--- src/rtl/i2c_pkg.sv ---
// Shared types for the I2C transaction arbiter: FSM states and the latched descriptor.
package i2c_pkg;

    localparam int unsigned I2C_DEV_W     = 7;
    localparam int unsigned I2C_REG_W     = 8;
    // Storage width for the length field; the arbiter's LEN_W may not exceed it.
    localparam int unsigned I2C_LEN_MAX_W = 8;

    typedef enum logic [2:0] {
        IDLE,
        ARB,
        LAUNCH,
        WAIT,
        DONE
    } arb_state_t;

    typedef struct packed {
        logic [I2C_DEV_W-1:0]     dev_addr;
        logic [I2C_REG_W-1:0]     reg_addr;
        logic                     rw;
        logic [I2C_LEN_MAX_W-1:0] len;
    } i2c_desc_t;

endpackage

--- src/rtl/i2c_txn_arbiter_if.sv ---
// Requester and engine signals of the I2C transaction arbiter.
// slave: the arbiter's view; master: the surrounding clients and engine.
interface i2c_txn_arbiter_if #(
    parameter int unsigned N_REQ = 4,
    parameter int unsigned LEN_W = 6
);
    import i2c_pkg::*;

    logic [N_REQ-1:0]           req;
    logic [N_REQ*I2C_DEV_W-1:0] req_dev_addr;
    logic [N_REQ*I2C_REG_W-1:0] req_reg_addr;
    logic [N_REQ-1:0]           req_rw;
    logic [N_REQ*LEN_W-1:0]     req_len;
    logic [N_REQ-1:0]           gnt;
    logic [N_REQ-1:0]           done;
    logic                       err;

    logic                       eng_start;
    logic [I2C_DEV_W-1:0]       eng_dev_addr;
    logic [I2C_REG_W-1:0]       eng_reg_addr;
    logic                       eng_rw;
    logic [LEN_W-1:0]           eng_len;
    logic                       eng_busy;
    logic                       eng_done;
    logic                       eng_nack;
    logic                       eng_abort;

    modport slave (
        input  req, req_dev_addr, req_reg_addr, req_rw, req_len,
        input  eng_busy, eng_done, eng_nack,
        output gnt, done, err,
        output eng_start, eng_dev_addr, eng_reg_addr, eng_rw, eng_len, eng_abort
    );

    modport master (
        output req, req_dev_addr, req_reg_addr, req_rw, req_len,
        output eng_busy, eng_done, eng_nack,
        input  gnt, done, err,
        input  eng_start, eng_dev_addr, eng_reg_addr, eng_rw, eng_len, eng_abort
    );

endinterface

--- src/rtl/rr_pick.sv ---
// Combinational rotate-priority picker: first set req bit at or after ptr, wrapping at N_REQ.
module rr_pick #(
    parameter int unsigned N_REQ = 4,
    parameter int unsigned PW    = 2
) (
    input  logic [N_REQ-1:0] req,
    input  logic [PW-1:0]    ptr,
    output logic [N_REQ-1:0] pick_c,
    output logic [PW-1:0]    idx_c,
    output logic             found_c
);

    logic [PW:0] cand;

    // Wrap by explicit compare so non-power-of-2 N_REQ rotates correctly.
    always_comb begin
        pick_c  = '0;
        idx_c   = '0;
        found_c = 1'b0;
        cand    = '0;
        for (int unsigned k = 0; k < N_REQ; k++) begin
            cand = (PW+1)'(ptr) + (PW+1)'(k);
            if (cand >= (PW+1)'(N_REQ)) begin
                cand = cand - (PW+1)'(N_REQ);
            end
            if (!found_c && req[cand[PW-1:0]]) begin
                found_c = 1'b1;
                idx_c   = cand[PW-1:0];
            end
        end
        if (found_c) begin
            pick_c[idx_c] = 1'b1;
        end
    end

endmodule

--- src/rtl/i2c_txn_arbiter.sv ---
// Round-robin sequencer sharing one I2C transaction engine between N_REQ requesters.
// Optional watchdog/abort enabled by defining I2C_ARB_TIMEOUT_EN.
module i2c_txn_arbiter
    import i2c_pkg::*;
#(
    parameter int unsigned N_REQ       = 4,
    parameter int unsigned LEN_W       = 6,
    parameter int unsigned TIMEOUT_CYC = 4096
) (
    input logic              clk,
    input logic              rst,
    i2c_txn_arbiter_if.slave bus
);

    localparam int unsigned PW = (N_REQ > 1) ? $clog2(N_REQ) : 1;

    if (N_REQ < 2 || N_REQ > 8 || LEN_W > I2C_LEN_MAX_W ||
        TIMEOUT_CYC < 2 || TIMEOUT_CYC > 65535) begin : g_cfg_check
        $error("i2c_txn_arbiter: unsupported parameter combination");
    end

    arb_state_t       state_q, state_d;
    logic [N_REQ-1:0] gnt_q, gnt_d;
    logic [N_REQ-1:0] done_q, done_d;
    logic             err_q, err_d;
    logic             start_q, start_d;
    i2c_desc_t        desc_q, desc_d;
    logic [PW-1:0]    ptr_q, ptr_d;
    logic [PW-1:0]    win_q, win_d;
`ifdef I2C_ARB_TIMEOUT_EN
    logic [15:0]      cnt_q, cnt_d;
    logic             abort_q, abort_d;
`endif

    logic [N_REQ-1:0] pick_c;
    logic [PW-1:0]    pick_idx_c;
    logic             found_c;
    logic [LEN_W-1:0] len_c;
    i2c_desc_t        win_desc_c;
    logic             len_unused_c;

    rr_pick #(.N_REQ(N_REQ), .PW(PW)) u_rr_pick (
        .req     (bus.req),
        .ptr     (ptr_q),
        .pick_c  (pick_c),
        .idx_c   (pick_idx_c),
        .found_c (found_c)
    );

    // Winner's descriptor; a zero length is launched as a single byte.
    always_comb begin
        len_c               = bus.req_len[LEN_W*pick_idx_c +: LEN_W];
        win_desc_c.dev_addr = bus.req_dev_addr[I2C_DEV_W*pick_idx_c +: I2C_DEV_W];
        win_desc_c.reg_addr = bus.req_reg_addr[I2C_REG_W*pick_idx_c +: I2C_REG_W];
        win_desc_c.rw       = bus.req_rw[pick_idx_c];
        win_desc_c.len      = (len_c == '0) ? I2C_LEN_MAX_W'(1) : I2C_LEN_MAX_W'(len_c);
    end

    always_ff @(posedge clk or posedge rst) begin
        if (rst) begin
            state_q <= IDLE;
            gnt_q   <= '0;
            done_q  <= '0;
            err_q   <= 1'b0;
            start_q <= 1'b0;
            desc_q  <= '0;
            ptr_q   <= '0;
            win_q   <= '0;
`ifdef I2C_ARB_TIMEOUT_EN
            cnt_q   <= '0;
            abort_q <= 1'b0;
`endif
        end else begin
            state_q <= state_d;
            gnt_q   <= gnt_d;
            done_q  <= done_d;
            err_q   <= err_d;
            start_q <= start_d;
            desc_q  <= desc_d;
            ptr_q   <= ptr_d;
            win_q   <= win_d;
`ifdef I2C_ARB_TIMEOUT_EN
            cnt_q   <= cnt_d;
            abort_q <= abort_d;
`endif
        end
    end

    always_comb begin
        state_d = state_q;
        gnt_d   = gnt_q;
        done_d  = '0;
        err_d   = 1'b0;
        start_d = 1'b0;
        desc_d  = desc_q;
        ptr_d   = ptr_q;
        win_d   = win_q;
`ifdef I2C_ARB_TIMEOUT_EN
        cnt_d   = cnt_q;
        abort_d = 1'b0;
`endif
        case (state_q)
            IDLE: begin
                if (|bus.req && !bus.eng_busy) begin
                    state_d = ARB;
                end
            end
            ARB: begin
                // A request withdrawn before arbitration simply returns to idle.
                if (found_c) begin
                    gnt_d   = pick_c;
                    win_d   = pick_idx_c;
                    desc_d  = win_desc_c;
                    start_d = 1'b1;
                    state_d = LAUNCH;
                end else begin
                    state_d = IDLE;
                end
            end
            LAUNCH: begin
                state_d = WAIT;
`ifdef I2C_ARB_TIMEOUT_EN
                // Counter holds the number of cycles elapsed since eng_start.
                cnt_d   = 16'd1;
`endif
            end
            WAIT: begin
                if (bus.eng_done) begin
                    done_d  = gnt_q;
                    err_d   = bus.eng_nack;
                    state_d = DONE;
                end
`ifdef I2C_ARB_TIMEOUT_EN
                else if (cnt_q == 16'(TIMEOUT_CYC - 1)) begin
                    done_d  = gnt_q;
                    err_d   = 1'b1;
                    abort_d = 1'b1;
                    state_d = DONE;
                end else begin
                    cnt_d = cnt_q + 16'd1;
                end
`endif
            end
            DONE: begin
                gnt_d   = '0;
                ptr_d   = (win_q == PW'(N_REQ - 1)) ? '0 : win_q + PW'(1);
                state_d = IDLE;
            end
            default: state_d = IDLE;
        endcase
    end

    assign len_unused_c     = ^desc_q.len;
    assign bus.gnt          = gnt_q;
    assign bus.done         = done_q;
    assign bus.err          = err_q;
    assign bus.eng_start    = start_q;
    assign bus.eng_dev_addr = desc_q.dev_addr;
    assign bus.eng_reg_addr = desc_q.reg_addr;
    assign bus.eng_rw       = desc_q.rw;
    assign bus.eng_len      = desc_q.len[LEN_W-1:0];
`ifdef I2C_ARB_TIMEOUT_EN
    assign bus.eng_abort    = abort_q;
`else
    assign bus.eng_abort    = 1'b0;
`endif

endmodule

--- src/flat_wrapper.sv ---
// flat-port wrapper written by rule: the top's interface ports become plain ports
module i2c_txn_arbiter_flat import i2c_pkg::*;
#(
    parameter int unsigned N_REQ       = 4,
    parameter int unsigned LEN_W       = 6,
    parameter int unsigned TIMEOUT_CYC = 4096
)
  (clk, rst, bus_req, bus_req_dev_addr, bus_req_reg_addr, bus_req_rw, bus_req_len, bus_eng_busy, bus_eng_done, bus_eng_nack, bus_gnt, bus_done, bus_err, bus_eng_start, bus_eng_dev_addr, bus_eng_reg_addr, bus_eng_rw, bus_eng_len, bus_eng_abort);
  i2c_txn_arbiter_if #(.N_REQ(N_REQ), .LEN_W(LEN_W)) bus_i ();
  input logic clk;
  input logic rst;
  input wire logic [$bits(bus_i.req)-1:0] bus_req;
  input wire logic [$bits(bus_i.req_dev_addr)-1:0] bus_req_dev_addr;
  input wire logic [$bits(bus_i.req_reg_addr)-1:0] bus_req_reg_addr;
  input wire logic [$bits(bus_i.req_rw)-1:0] bus_req_rw;
  input wire logic [$bits(bus_i.req_len)-1:0] bus_req_len;
  input wire logic [$bits(bus_i.eng_busy)-1:0] bus_eng_busy;
  input wire logic [$bits(bus_i.eng_done)-1:0] bus_eng_done;
  input wire logic [$bits(bus_i.eng_nack)-1:0] bus_eng_nack;
  output wire logic [$bits(bus_i.gnt)-1:0] bus_gnt;
  output wire logic [$bits(bus_i.done)-1:0] bus_done;
  output wire logic [$bits(bus_i.err)-1:0] bus_err;
  output wire logic [$bits(bus_i.eng_start)-1:0] bus_eng_start;
  output wire logic [$bits(bus_i.eng_dev_addr)-1:0] bus_eng_dev_addr;
  output wire logic [$bits(bus_i.eng_reg_addr)-1:0] bus_eng_reg_addr;
  output wire logic [$bits(bus_i.eng_rw)-1:0] bus_eng_rw;
  output wire logic [$bits(bus_i.eng_len)-1:0] bus_eng_len;
  output wire logic [$bits(bus_i.eng_abort)-1:0] bus_eng_abort;
  assign bus_i.req = bus_req;
  assign bus_i.req_dev_addr = bus_req_dev_addr;
  assign bus_i.req_reg_addr = bus_req_reg_addr;
  assign bus_i.req_rw = bus_req_rw;
  assign bus_i.req_len = bus_req_len;
  assign bus_i.eng_busy = bus_eng_busy;
  assign bus_i.eng_done = bus_eng_done;
  assign bus_i.eng_nack = bus_eng_nack;
  assign bus_gnt = bus_i.gnt;
  assign bus_done = bus_i.done;
  assign bus_err = bus_i.err;
  assign bus_eng_start = bus_i.eng_start;
  assign bus_eng_dev_addr = bus_i.eng_dev_addr;
  assign bus_eng_reg_addr = bus_i.eng_reg_addr;
  assign bus_eng_rw = bus_i.eng_rw;
  assign bus_eng_len = bus_i.eng_len;
  assign bus_eng_abort = bus_i.eng_abort;
  i2c_txn_arbiter #(.N_REQ(N_REQ), .LEN_W(LEN_W), .TIMEOUT_CYC(TIMEOUT_CYC)) u_core (.clk(clk), .rst(rst), .bus(bus_i));
endmodule
--- config.mk ---
export PLATFORM = ihp-sg13g2
export DESIGN_NAME = i2c_txn_arbiter_flat
export DESIGN_NICKNAME = d
export VERILOG_FILES = /design/src/rtl/i2c_pkg.sv /design/src/rtl/i2c_txn_arbiter_if.sv /design/src/rtl/rr_pick.sv /design/src/rtl/i2c_txn_arbiter.sv /design/src/flat_wrapper.sv
export SDC_FILE = /design/constraint.sdc
export NUM_CORES = 1
export LEC_CHECK = 0
export BUFFER_PORTS_ARGS = -buffer_cell sg13g2_buf_2
export CORE_ASPECT_RATIO = 1.4
export CORE_MARGIN = 17
export CORE_UTILIZATION = 46
export CTS_CLUSTER_SIZE = 4
export DETAILED_ROUTE_END_ITERATION = 12
export PLACE_DENSITY = 0.81
export RECOVER_POWER = 50
export SYNTH_ARGS = -nofsm -noshare
export SYNTH_HDL_FRONTEND = slang
export SYNTH_SLANG_ARGS = --single-unit
export TNS_END_PERCENT = 100
--- constraint.sdc ---
create_clock -name clk -period 2.1 [get_ports clk]
set_clock_uncertainty 0.2 [all_clocks]
set_input_delay 0.21 -clock clk [delete_from_list [all_inputs] [get_ports clk]]
set_output_delay 0.21 -clock clk [all_outputs]
set_load 0.02 [all_outputs]
# After elaboration in Yosys (flattened, before gate mapping)
# Index checks and enable logic that the tools add are counted.
[totals] reg_bits=39 latchBits=0 mem_bits_rw=0 mem_bits_ro=0 in_bits=97 out_inout_bits=33 wordCells=96 n_memories=0
[op_classes] n_addsub=8 n_mul=2 n_div=0 order_cmp=10 eq_ne=8 shifts=3 mux=38 n_bitwise=0 reduce_logical=16
[op_table] operator="$shiftx A32 B6 Y8" n=1
[op_table] operator="$shiftx A28 B6 Y7" n=1
[op_table] operator="$shiftx A24 B6 Y6" n=1
[op_table] operator="$mux W2" n=10
[op_table] operator="$lt A2 B3 Y1 const B" n=5
[op_table] operator="$mux W1" n=14
[op_table] operator="$mux W4" n=3
[op_table] operator="$pmux W3 S4" n=1
[op_table] operator="$bmux W1 S2" n=5
[op_table] operator="$ge A3 B3 Y1 const B" n=3
[op_table] operator="$pmux W4 S2" n=1
[op_table] operator="$sub A2 B1 Y2 const B" n=4
[op_table] operator="$add A2 B2 Y3 const B" n=2
[op_table] operator="$eq A3 B2 Y1 const B" n=2
[op_table] operator="$logic_not A6 Y1" n=1
[op_table] operator="$mux W3" n=2
[op_table] operator="$mux W6" n=1
[op_table] operator="$reduce_and A2 Y1" n=3
[op_table] operator="$logic_and A1 B1 Y1" n=5
[op_table] operator="$mul A3 B2 Y5 const A" n=1
[op_table] operator="$logic_not A1 Y1" n=4
[op_table] operator="$mul A2 B2 Y4 const A" n=1
[op_table] operator="$ne A2 B1 Y1 const B" n=2
[op_table] operator="$reduce_or A4 Y1" n=1
[op_table] operator="11 further kinds" n=11

# Logic depth before layout (Yosys ltp)
# Gate-level depths: netlist of the first run.
[logic_depth] word_depth=20 mapped_depth=8 mapped_depth_nobuf=6

# Cells and area by module
# Synthesis of the first run repeated with hierarchy kept, for this count alone.
[unflattened] cells_unflattened=177 hier_area_um2=4223.7
[modules_own_cells] module="i2c_txn_arbiter" n_inst=1 cells_per_inst=144 area_per_inst_um2=3902.5 seq_area_each_um2=1910.6
[modules_own_cells] module="rr_pick" n_inst=1 cells_per_inst=33 area_per_inst_um2=321.1 seq_area_each_um2=0.0

# Least setup slack after synthesis of the first run
# Ideal clock, no wire load.
[synth_path] path_kind="reg2reg" from="register u_core.ptr_q[1]" to="register u_core.desc_q, in the netlist u_core.bus.eng_len[0]" setup_time_ps=117 t_arrival_ps=1127 required_ps=1783 slack_ps=656 path_stages_with_launch=7 n_path_buf=1 synth_period_minus_slack_ps=1444 path_cell_list="dfrbpq_1 > mux2_1 > a221oi_1 > buf_8 > mux4_1 > nor3_1 > a21o_1"
[synth_via] elab_chain_cells=18 word_cells_on_any_way=42 classes_between="7 x add/sub; 1 x mul; 4 x order compare; 1 x shift; 21 x mux; 8 x reduce/logical"
[synth_lines] element="start, declared" line_no="i2c_txn_arbiter.sv:28" source="logic [PW-1:0] ptr_q, ptr_d;"
[synth_lines] element="start signal, assigned" line_no="i2c_txn_arbiter.sv:80" source="ptr_q <= ptr_d;"
[synth_lines] element="branches (longest 18 deep; another with $add A2 B1 Y3)"
[synth_lines] element="end signal, assigned" line_no="i2c_txn_arbiter.sv:79" source="desc_q <= desc_d;"
[synth_lines] element="end, declared" line_no="i2c_txn_arbiter.sv:27" source="i2c_desc_t desc_q, desc_d;"
# Several ways; the timed one is not identified. The select of a mux whose other input is x is not followed.
# A chain may end at the register's enable or synchronous reset.

# Final worst setup path of the first run
[layout_path] from="register u_core.ptr_q[1]" to="register u_core.desc_q, in the netlist u_core.bus.eng_reg_addr[4]"
[layout_via] elab_chain_cells=15 word_cells_on_any_way=39 classes_between="7 x add/sub; 4 x order compare; 1 x shift; 20 x mux; 7 x reduce/logical"
[layout_lines] element="branches (longest 15 deep; another with $add A2 B1 Y3)"
# Several ways; the timed one is not identified. The select of a mux whose other input is x is not followed.

==> reports/metrics.yaml, run 1 <==
worst_setup_path:
  crit_path_end_kind: "register"
  crit_path_max_fanout: 8
  crit_path_max_incr_delay_ns: 0.24
  cp_cell_sequence: "mux2_1, a221oi_1, buf_2, buf_2, buf_1, mux4_1, mux2_1"
  r2r_start: "u_core.ptr_q[1]"
  worstSetupStartpoint: "u_core.ptr_q[1]"
  crit_path_start_kind: "register"
  cp_top_family: "buffers and inverters"
  critical_path_arrival_ns: 1.64
  crit_buf_inv: 3
  critical_path_required_ns: 2.01
  cp_slowest_cell: "dfrbpq_1"
  crit_type: "register to register"
sta:
  fin_hold_ws_ns: 0.01536
  maxClockFrequency_mhz: 579.0
  worst_slew_pin_slew_ns: 0.4321
  finalWorstSetupSlack_ns: 0.3730
  final.setup.tns_ns: 0
  finalCriticalPeriod_ns: 1.727
  final-hold-violation-count: 0
  slew_headroom: 0.8277
  fin_crit_sh: 0.8224
  slew_viol_final: 0
  setup_viol: 0
  rsz0062_at_grt: "no"
  drv_fanout: 0
synth:
  synth_area_um2: 3857
  postSynthCellCount: 149
  yosysWarnings: 1
  synth_top_area_cell: "dfrbpq_1"
  synth_commonest_cells: "39 x dfrbpq_1, 24 x mux2_1, 22 x mux4_1"
  postSynthAreaPerCell_um2: 25.89
  synthesis.nets: 246
  yosys.area.top_type_share: 0.4953
  yosysMostFrequentCell: "dfrbpq_1"
  ys.flop_type: "dfrbpq_1"
  synthTopCellsByArea: "dfrbpq_1 50%, mux4_1 22%, mux2_1 11%"
  ys_seq_area_frac: 0.4953
  synth.distinct_cells: 26
  ys_ff_latch: 39
finish:
  fillCellCount: 417
  multiInputGateArea_um2: 1684
  layout-drive-gt1-share: 0.4054
  n_antenna_cell: 0
  final_nets: 394
  area_growth_pct: 32.78
  register_area_um2: 1911
routing:
  vias: 1625
  vias_per_cell: 5.490
  dr.pass1.iters: 4
  ant_nets: 0
  drt_iter0_markers: 79
  drc_errors: 0
  routed_wl_mm: 9.092
  wl_per_cell_um: 30.72
clocking:
  cts_tree: "done"
  cts_buffers: 9
  cts-root-buf: "buf_4"
  clk_path_buf_depth: 2
  postCtsSetupBuffers: 0
  path_clk_slew_ns: 0.04
  cts_max_level: 3
  cts.sinks: 39
  clock_latency_ns: 0.23
global_route:
  grt_busiest_layer: "Metal2"
  grt_overflow: 0
  grt_use_metal3: 0.1087
  grt_max_degree: 9
  grt_pass1_vias: 1829
  metal4_usage: 0.001541
  grt_util_metal2: 0.2256
  antenna_found_initial: 0
  grt_usage: 0.07995
  grt_pass1_wl_mm: 13.28
power:
  p_per_area_nw_per_um2: 616.3
  leakagePower_nw: 223.4
  peakVddDrop_mv: 6.735
outcome:
  run_status: "finished, final reports clean"
min_path:
  hp-class: "input port to register"
  worstHoldStart: "bus_eng_done"
floorplanning:
  coreArea_um2: 8129
  fp.dieW_um: 111.4
  initial_core_util: 0.4746
  tapCellCount: 0
  placementRows: 28
  ios: 130
  die_area_um2: 15860
  die-height_um: 142.4
placement:
  port_buffers: 128
  routabilityCongestion: 0.5903
  dp_hpwl_mm: 7.860
  pre_cts_slack_ns: 0.2983
job:
  maxCapViolations: 0
tightest hold or removal path, delay by kind of cell:
kind                   cells  cell delay, ns
buffers and inverters      1            0.06
AND/OR/NAND/NOR            2            0.13
metrics by stage:
stage	power, mW	std cells	instance area [um2]	utilization
finish	3.157	296	5122	0.6301
global route	3.327	296	5122	0.6301
CTS	3.223	296	5166	0.6355
detailed placement	2.905	284	4997	0.6147
global placement	2.877	284	4997	0.6147
floorplan	2.546	149	3857	-
flip-flops by register name, summed over array words and instances (netlist names):
name	flops
u_core.bus.done	4
u_core.bus.eng_dev_addr	7
u_core.bus.eng_len	6
u_core.bus.eng_reg_addr	8
u_core.bus.eng_rw	1
u_core.bus.eng_start	1
u_core.bus.err	1
u_core.bus.gnt	4
u_core.ptr_q	2
u_core.state_q	3
u_core.win_q	2
path summary, 6_finish.rpt:
kind / slack, ns / end / cells after the start
min reg2reg: 0.09 / u_core.bus.done[1] / 1
max reg2reg: 0.37 / u_core.bus.eng_reg_addr[4] / 7
max: 0.37 / u_core.bus.eng_reg_addr[4] / 7
min: 0.02 / u_core.state_q[2] / 3
min in group asynchronous: 0.05 / u_core.bus.done[0] / 2
max in group asynchronous: 1.14 / u_core.bus.eng_reg_addr[3] / 4
layout make-up:
cell class,instances,area share
Timing Repair Buffer,148,0.2607
Multi-Input combinational cell,90,0.3287
Clock inverter,1,0.001063
Tie cell,1,0.001417
Inverter,8,0.009564
Clock buffer,9,0.02550
Sequential cell,39,0.3730
cells in the final DEF (no fill, tap or decap), types with 2 or more instances in the layout:
master	netlist	layout
dfrbpq_1	39	39
o21ai_1	8	8
nand3_1	5	5
buf_4	3	9
nor3_1	3	3
buf_8	4	3
inv_1	7	8
mux2_1	24	24
buf_2	1	107
dlygate4sd3_1	0	2
nand2_1	6	6
and2_1	5	5
a21oi_1	6	6
mux4_1	22	22
nand2b_1	3	3
buf_1	2	36
kinds of logic (layout without fill, tap and decap cells):
family                    Yosys count  in the layout  share of synthesized area
DFF                                39             39                     0.4953
other                               1              1                   0.001881
and+or+nand+nor                    27             27                    0.06256
xor gates and xnor gates            1              1                   0.003763
muxes                              46             46                     0.3302
buffers and inverters              19            166                    0.06632
AOI/OAI and AO/OA                  16             16                    0.03998
per-layer routing:
metal / wire, um / vias up
Metal1: - / 901
Metal2: 5567 / 708
Metal3: 3428 / 16
Metal4: 96 / 0
Metal5: 0 / -
power breakdown:
| part | total, mW | switching, mW | internal [mW] |
|---|---|---|---|
| Combinational | 1.27 | 0.560 | 0.714 |
| Clock | 0.318 | 0.160 | 0.158 |
| Sequential | 1.56 | 0.110 | 1.45 |
| Total | 3.16 | 0.830 | 2.33 |
what timing repair did:
| action | in CTS | in global routing |
|---|---|---|
| hold endpoints to repair | 2 | 0 |
| hold buffers | 2 | 0 |
| resized for setup | 0 | 0 |
(Power assumes the default switching activity.)
==> run 2, diff against run 1 <==
--- a/config.mk
+++ b/config.mk
@@ -8,10 +8,10 @@
 export BUFFER_PORTS_ARGS = -buffer_cell sg13g2_buf_2
 export CORE_ASPECT_RATIO = 1.4
 export CORE_MARGIN = 17
-export CORE_UTILIZATION = 46
+export CORE_UTILIZATION = 42
 export CTS_CLUSTER_SIZE = 4
 export DETAILED_ROUTE_END_ITERATION = 12
-export PLACE_DENSITY = 0.81
+export PLACE_DENSITY = 0.78
 export RECOVER_POWER = 50
 export SYNTH_ARGS = -nofsm -noshare
 export SYNTH_HDL_FRONTEND = slang
==> constraint.sdc (replaced) <==
create_clock -name clk -period 1.4 [get_ports clk]
set_clock_uncertainty 0.2 [all_clocks]
set_input_delay 0.14 -clock clk [delete_from_list [all_inputs] [get_ports clk]]
set_output_delay 0.14 -clock clk [all_outputs]
set_load 0.02 [all_outputs]
==> run 2 against run 1 <==
The run now ends with setup timing unresolved. Via count is 11% higher. Die area is 6.9% higher. Critical path type unchanged. Routed wire length grew 6.1%. Clock-buffer cell count is 6 higher. Power rose by 64%. Hold slack improved by 0.011 ns. Core utilization grew 0.57 points. Non-clock buffer count grew 22.
==> reports/metrics.yaml, run 2 (synthesis results as in run 1) <==
sta:
  final.setup.tns_ns: -0.8497
  finalWorstSetupSlack_ns: -0.1070
  rsz0062_at_grt: "yes"
  slew_viol_final: 0
  fin_hold_ws_ns: 0.02680
  final-hold-violation-count: 0
  setup_viol: 21
  slew_headroom: 0.8731
  worst_slew_pin_slew_ns: 0.3182
  drv_fanout: 0
  fin_crit_sh: 1.076
  maxClockFrequency_mhz: 663.6
  finalCriticalPeriod_ns: 1.507
floorplanning:
  fp.dieW_um: 115.0
  ios: 130
  placementRows: 29
  die_area_um2: 16950
  initial_core_util: 0.4364
  coreArea_um2: 8840
  tapCellCount: 0
  die-height_um: 147.4
finish:
  largest_reg_flops: 8
  area_growth_pct: 45.72
  n_antenna_cell: 0
  layout_common_cells: "126 x buf_2, 38 x dfrbpq_1, 33 x buf_1"
  layout_commonest_cell: "buf_2"
  fillCellCount: 445
  finalInstanceArea_um2: 5621
  register_area_um2: 1912
  final_nets: 416
  layout-drive-gt1-share: 0.4784
  multiInputGateArea_um2: 1715
global_route:
  antenna_found_initial: 0
  grt_pass1_wl_mm: 14.07
  grt_overflow: 0
  grt_max_degree: 9
  grt_usage: 0.07796
  grt_pass1_vias: 1885
worst_setup_path:
  crit_path_start_kind: "register"
  crit_path_max_incr_delay_ns: 0.26
  cp_cell_sequence: "mux2_1, a221oi_1, buf_4, mux4_1, nor3_2, a21o_1"
  crit_path_max_fanout: 8
  crit_path_end_kind: "register"
  cp_slowest_cell: "mux4_1"
  critical_path_required_ns: 1.31
  critical_path_arrival_ns: 1.42
  worstSetupStartpoint: "u_core.ptr_q[1]"
  r2r_start: "u_core.ptr_q[1]"
  crit_type: "register to register"
clocking:
  cts-root-buf: "buf_4"
  cts_buffers: 9
  cts_tree: "done"
  cts_max_level: 3
  path_clk_slew_ns: 0.04
  cts.sinks: 39
  clock_latency_ns: 0.22
  clk_path_buf_depth: 2
power:
  p_per_area_nw_per_um2: 922.8
  peakVddDrop_mv: 9.015
  p_total_mw: 5.187
  leakagePower_nw: 246.5
placement:
  port_buffers: 128
  routabilityCongestion: 0.6360
  dpl-instance-area_um2: 5235
  dp_hpwl_mm: 8.102
routing:
  dr.pass1.iters: 4
  drc_errors: 0
  wl_per_cell_um: 29.77
  drt_iter0_markers: 183
  metal2_length_mm: 5.854
  route.metal3.wl_mm: 3.619
  vias_per_cell: 5.580
  routed_wl_mm: 9.644
  vias: 1808
  ant_nets: 0
  metal4WireLength_um: 171
min_path:
  hp-class: "input port to async pin"
job:
  maxCapViolations: 0
outcome:
  violations: "setup timing"
  run_status: "finished with violations"
## run 2: final cells by class
class	instances	area share
tie cells	1	0.001291
flip-flops and latches	39	0.3402
clock inverters	1	0.0009684
clock buffers	15	0.03099
multi-input cells	90	0.3050
inverters	8	0.008715
repair buffers	170	0.3128
## run 2: metal layers
layer,track usage,part of all wire
Metal2,0.2146,0.61
Metal3,0.1073,0.38
Metal4,0,0.018
Metal5,0,0
## run 2: path summary, 6_finish.rpt
path / end / slack [ns] / depth (start not counted)
setup / recovery: u_core.bus.eng_len[0] / -0.11 / 6
hold / removal: u_core.bus.eng_reg_addr[7] / 0.03 / 2
setup reg to reg: u_core.bus.eng_len[0] / -0.11 / 6
hold reg to reg: u_core.bus.done[2] / 0.09 / 1
max in group asynchronous: u_core.bus.done[3] / 0.43 / 4
min in group clk: u_core.bus.eng_reg_addr[0] / 0.05 / 3
## run 2: where the power goes
part	total, mW	switching [mW]	internal [mW]
Clock	0.538	0.253	0.285
Combinational	2.30	0.913	1.38
Sequential	2.35	0.170	2.18
## run 2: timing repair
action	4_1_cts	5_1_grt
endpoints found under the hold margin	4	0
setup buffers	6	4
endpoints found under the setup margin	22	22
gates resized for setup	2	8
pin swaps	3	5
hold buffers	4	0
## run 2: worst max-delay path, delay by kind of cell, from the launching register on
family                 cells  cell delay, ns
multiplexers               2            0.42
AO/OA/AOI/OAI              2            0.28
flip-flops                 1            0.21
buffers and inverters      1            0.19
AND/OR/NAND/NOR            1            0.09
## run 2: through the flow
stage,utilization,setup WS (ns),cells
final,0.6359,-0.1070,324
after global routing,0.6359,-0.1725,324
after CTS,0.6262,-0.1024,320
after detailed placement,0.5922,-0.1193,294
after global placement,0.5922,-0.08346,294
after floorplan,-,-0.01321,149
==> run 3, diff against run 2 <==
--- a/config.mk
+++ b/config.mk
@@ -7,10 +7,11 @@
 export LEC_CHECK = 0
 export BUFFER_PORTS_ARGS = -buffer_cell sg13g2_buf_2
 export CORE_ASPECT_RATIO = 1.4
-export CORE_MARGIN = 17
+export CORE_MARGIN = 20
 export CORE_UTILIZATION = 42
 export CTS_CLUSTER_SIZE = 4
 export DETAILED_ROUTE_END_ITERATION = 12
+export GPL_ROUTABILITY_DRIVEN = 0
 export PLACE_DENSITY = 0.78
 export RECOVER_POWER = 50
 export SYNTH_ARGS = -nofsm -noshare
==> run 3 against run 2 <==
The run still ends with setup timing unresolved. Fmax increased by 2.4%. First-iteration DRC count fell by 58%. Via count down 4.4%. Clock-buffer cell count stayed put. Worst setup slack better by 0.035 ns. Critical path type unchanged. Highest routed layer unchanged.
==> reports/metrics.yaml, run 3 (synthesis results as in run 1) <==
sta:
  maxClockFrequency_mhz: 679.4
  finalCriticalPeriod_ns: 1.472
  finalWorstSetupSlack_ns: -0.07192
  fin_crit_sh: 1.051
  final-hold-violation-count: 0
  fin_hold_ws_ns: 0.05952
  drv_fanout: 0
  slew_headroom: 0.8718
  setup_viol: 18
  slew_viol_final: 0
  rsz0062_at_grt: "yes"
  worst_slew_pin_slew_ns: 0.3215
worst_setup_path:
  crit_buf_inv: 1
  cp_top_family: "multiplexers"
  cp_cell_sequence: "mux2_1, a221oi_1, buf_4, mux4_1, nor3_2, a21o_1"
  reg2reg_depth: 6
  crit_path_max_fanout: 8
  critical_path_arrival_ns: 1.38
  cp_slowest_cell: "mux4_1"
  crit_path_end_kind: "register"
  crit_path_start_kind: "register"
  cp.depth: 6
  critical_path_required_ns: 1.31
  crit_path_max_incr_delay_ns: 0.26
  crit_type: "register to register"
power:
  sw_frac_of_total: 0.2570
  switchingPower_mw: 1.306
  p_clk_frac: 0.105
  peakVddDrop_mv: 9.446
  p_seq_frac: 0.462
  cellInternalPower_mw: 3.775
  combPwrFrac: 0.433
  leakagePower_nw: 252.5
  p_per_area_nw_per_um2: 921.6
placement:
  dp_hpwl_mm: 8.379
  port_buffers: 128
  pre_cts_slack_ns: -0.09894
  placedCellCount: 296
finish:
  area_growth_pct: 42.94
  largest_reg_flops: 8
  layout_commonest_cell: "buf_2"
  postLayoutCoreUtil: 0.6238
  layout-drive-gt1-share: 0.4765
  n_antenna_cell: 0
  instances_no_fill: 319
  layout_common_cells: "129 x buf_2, 38 x dfrbpq_1, 29 x buf_1"
  final_nets: 411
global_route:
  grt_max_degree: 9
  grt_util_metal2: 0.1953
  antenna_found_initial: 0
  grt_overflow: 0
  grt_pass1_wl_mm: 14.35
  metal4_usage: 0.004763
  grt_pass1_vias: 1897
  grt_use_metal3: 0.1031
  grt_busiest_layer: "Metal2"
  grt_usage: 0.07323
min_path:
  hold_depth: 3
  hp-class: "input port to register"
floorplanning:
  coreArea_um2: 8840
  tapCellCount: 0
  ios: 130
  die-height_um: 153.4
  fp.dieW_um: 121.0
  die_area_um2: 18560
  initial_core_util: 0.4364
  placementRows: 29
routing:
  drc_errors: 0
  wl_per_cell_um: 30.91
  ant_nets: 0
  metal2_length_mm: 5.835
  vias: 1728
  route.metal3.wl_mm: 3.776
  drt_iter0_markers: 77
  dr.pass1.iters: 4
  routed_wl_mm: 9.860
  metal4WireLength_um: 248
  vias_per_cell: 5.417
outcome:
  run_status: "finished with violations"
  violations: "setup timing"
clocking:
  clock_latency_ns: 0.22
  cts.sinks: 39
  cts-root-buf: "buf_4"
  path_clk_slew_ns: 0.05
  clk_path_buf_depth: 2
  cts_tree: "done"
  cts_buffers: 9
  cts_max_level: 3
job:
  maxCapViolations: 0
run 3: changes by cell type in the layout (fill, tap and decap cells not counted):
cell,delta
a21oi_1,+2
a21oi_2,-2
buf_1,-4
buf_2,+3
buf_8,-4
run 3: repair_timing:
item                                    4_1_cts  5_1_grt
endpoints found under the setup margin       18       26
gates resized for setup                      11        0
gates cloned                                  0        0
pin swaps                                     3        0
hold endpoints to repair                      4        0
setup buffers                                 1        2
hold buffers                                  4        0
run 3: worst paths after layout:
path | startpoint | slack [ns] | to
worst max-delay path | u_core.ptr_q[1] | -0.07 | u_core.bus.eng_len[0]
worst min-delay path | bus_req_rw[1] | 0.06 | u_core.bus.eng_rw
worst max register to register | u_core.ptr_q[1] | -0.07 | u_core.bus.eng_len[0]
worst min register to register | u_core.bus.gnt[0] | 0.09 | u_core.bus.done[0]
max in group asynchronous | rst | 0.39 | u_core.win_q[0]
min in group asynchronous | rst | 0.08 | u_core.bus.eng_dev_addr[6]
run 3: per-layer routing:
layer,part of all wire,vias to the layer above
Metal5,0,-
Metal1,-,943
Metal4,0.025,0
Metal2,0.59,757
Metal3,0.38,28
run 3: layout make-up:
class	count	area (um2)
Multi-Input combinational cell	90	1704
Clock inverter	1	5.443
Inverter	8	48.99
Sequential cell	39	1912
Fill cell	444	3326
Tie cell	1	7.258
Clock buffer	15	174.2
Timing Repair Buffer	165	1662
run 3: tightest hold or removal path, cell delays in order:
cell	delay, ns
buf_2	0.05
mux4_1	0.15
mux2_1	0.08
run 3: metrics by stage:
step | power, mW | TNS, ns | area (um2)
floorplan | 3.826 | -0.01321 | 3866
global placement | 4.401 | -0.7338 | 5151
detailed placement | 4.446 | -1.211 | 5151
CTS | 5.119 | -0.6431 | 5528
global route | 5.323 | -2.605 | 5514
finish | 5.081 | -0.7509 | 5514
run 3: power by group through the flow:
stage	Sequential [mW]	Clock (mW)	Combinational, mW
finish	2.35	0.533	2.20
global route	2.39	0.596	2.34
CTS	2.35	0.546	2.22
detailed placement	2.36	0	2.08
global placement	2.36	0	2.04
floorplan	2.56	0	1.27
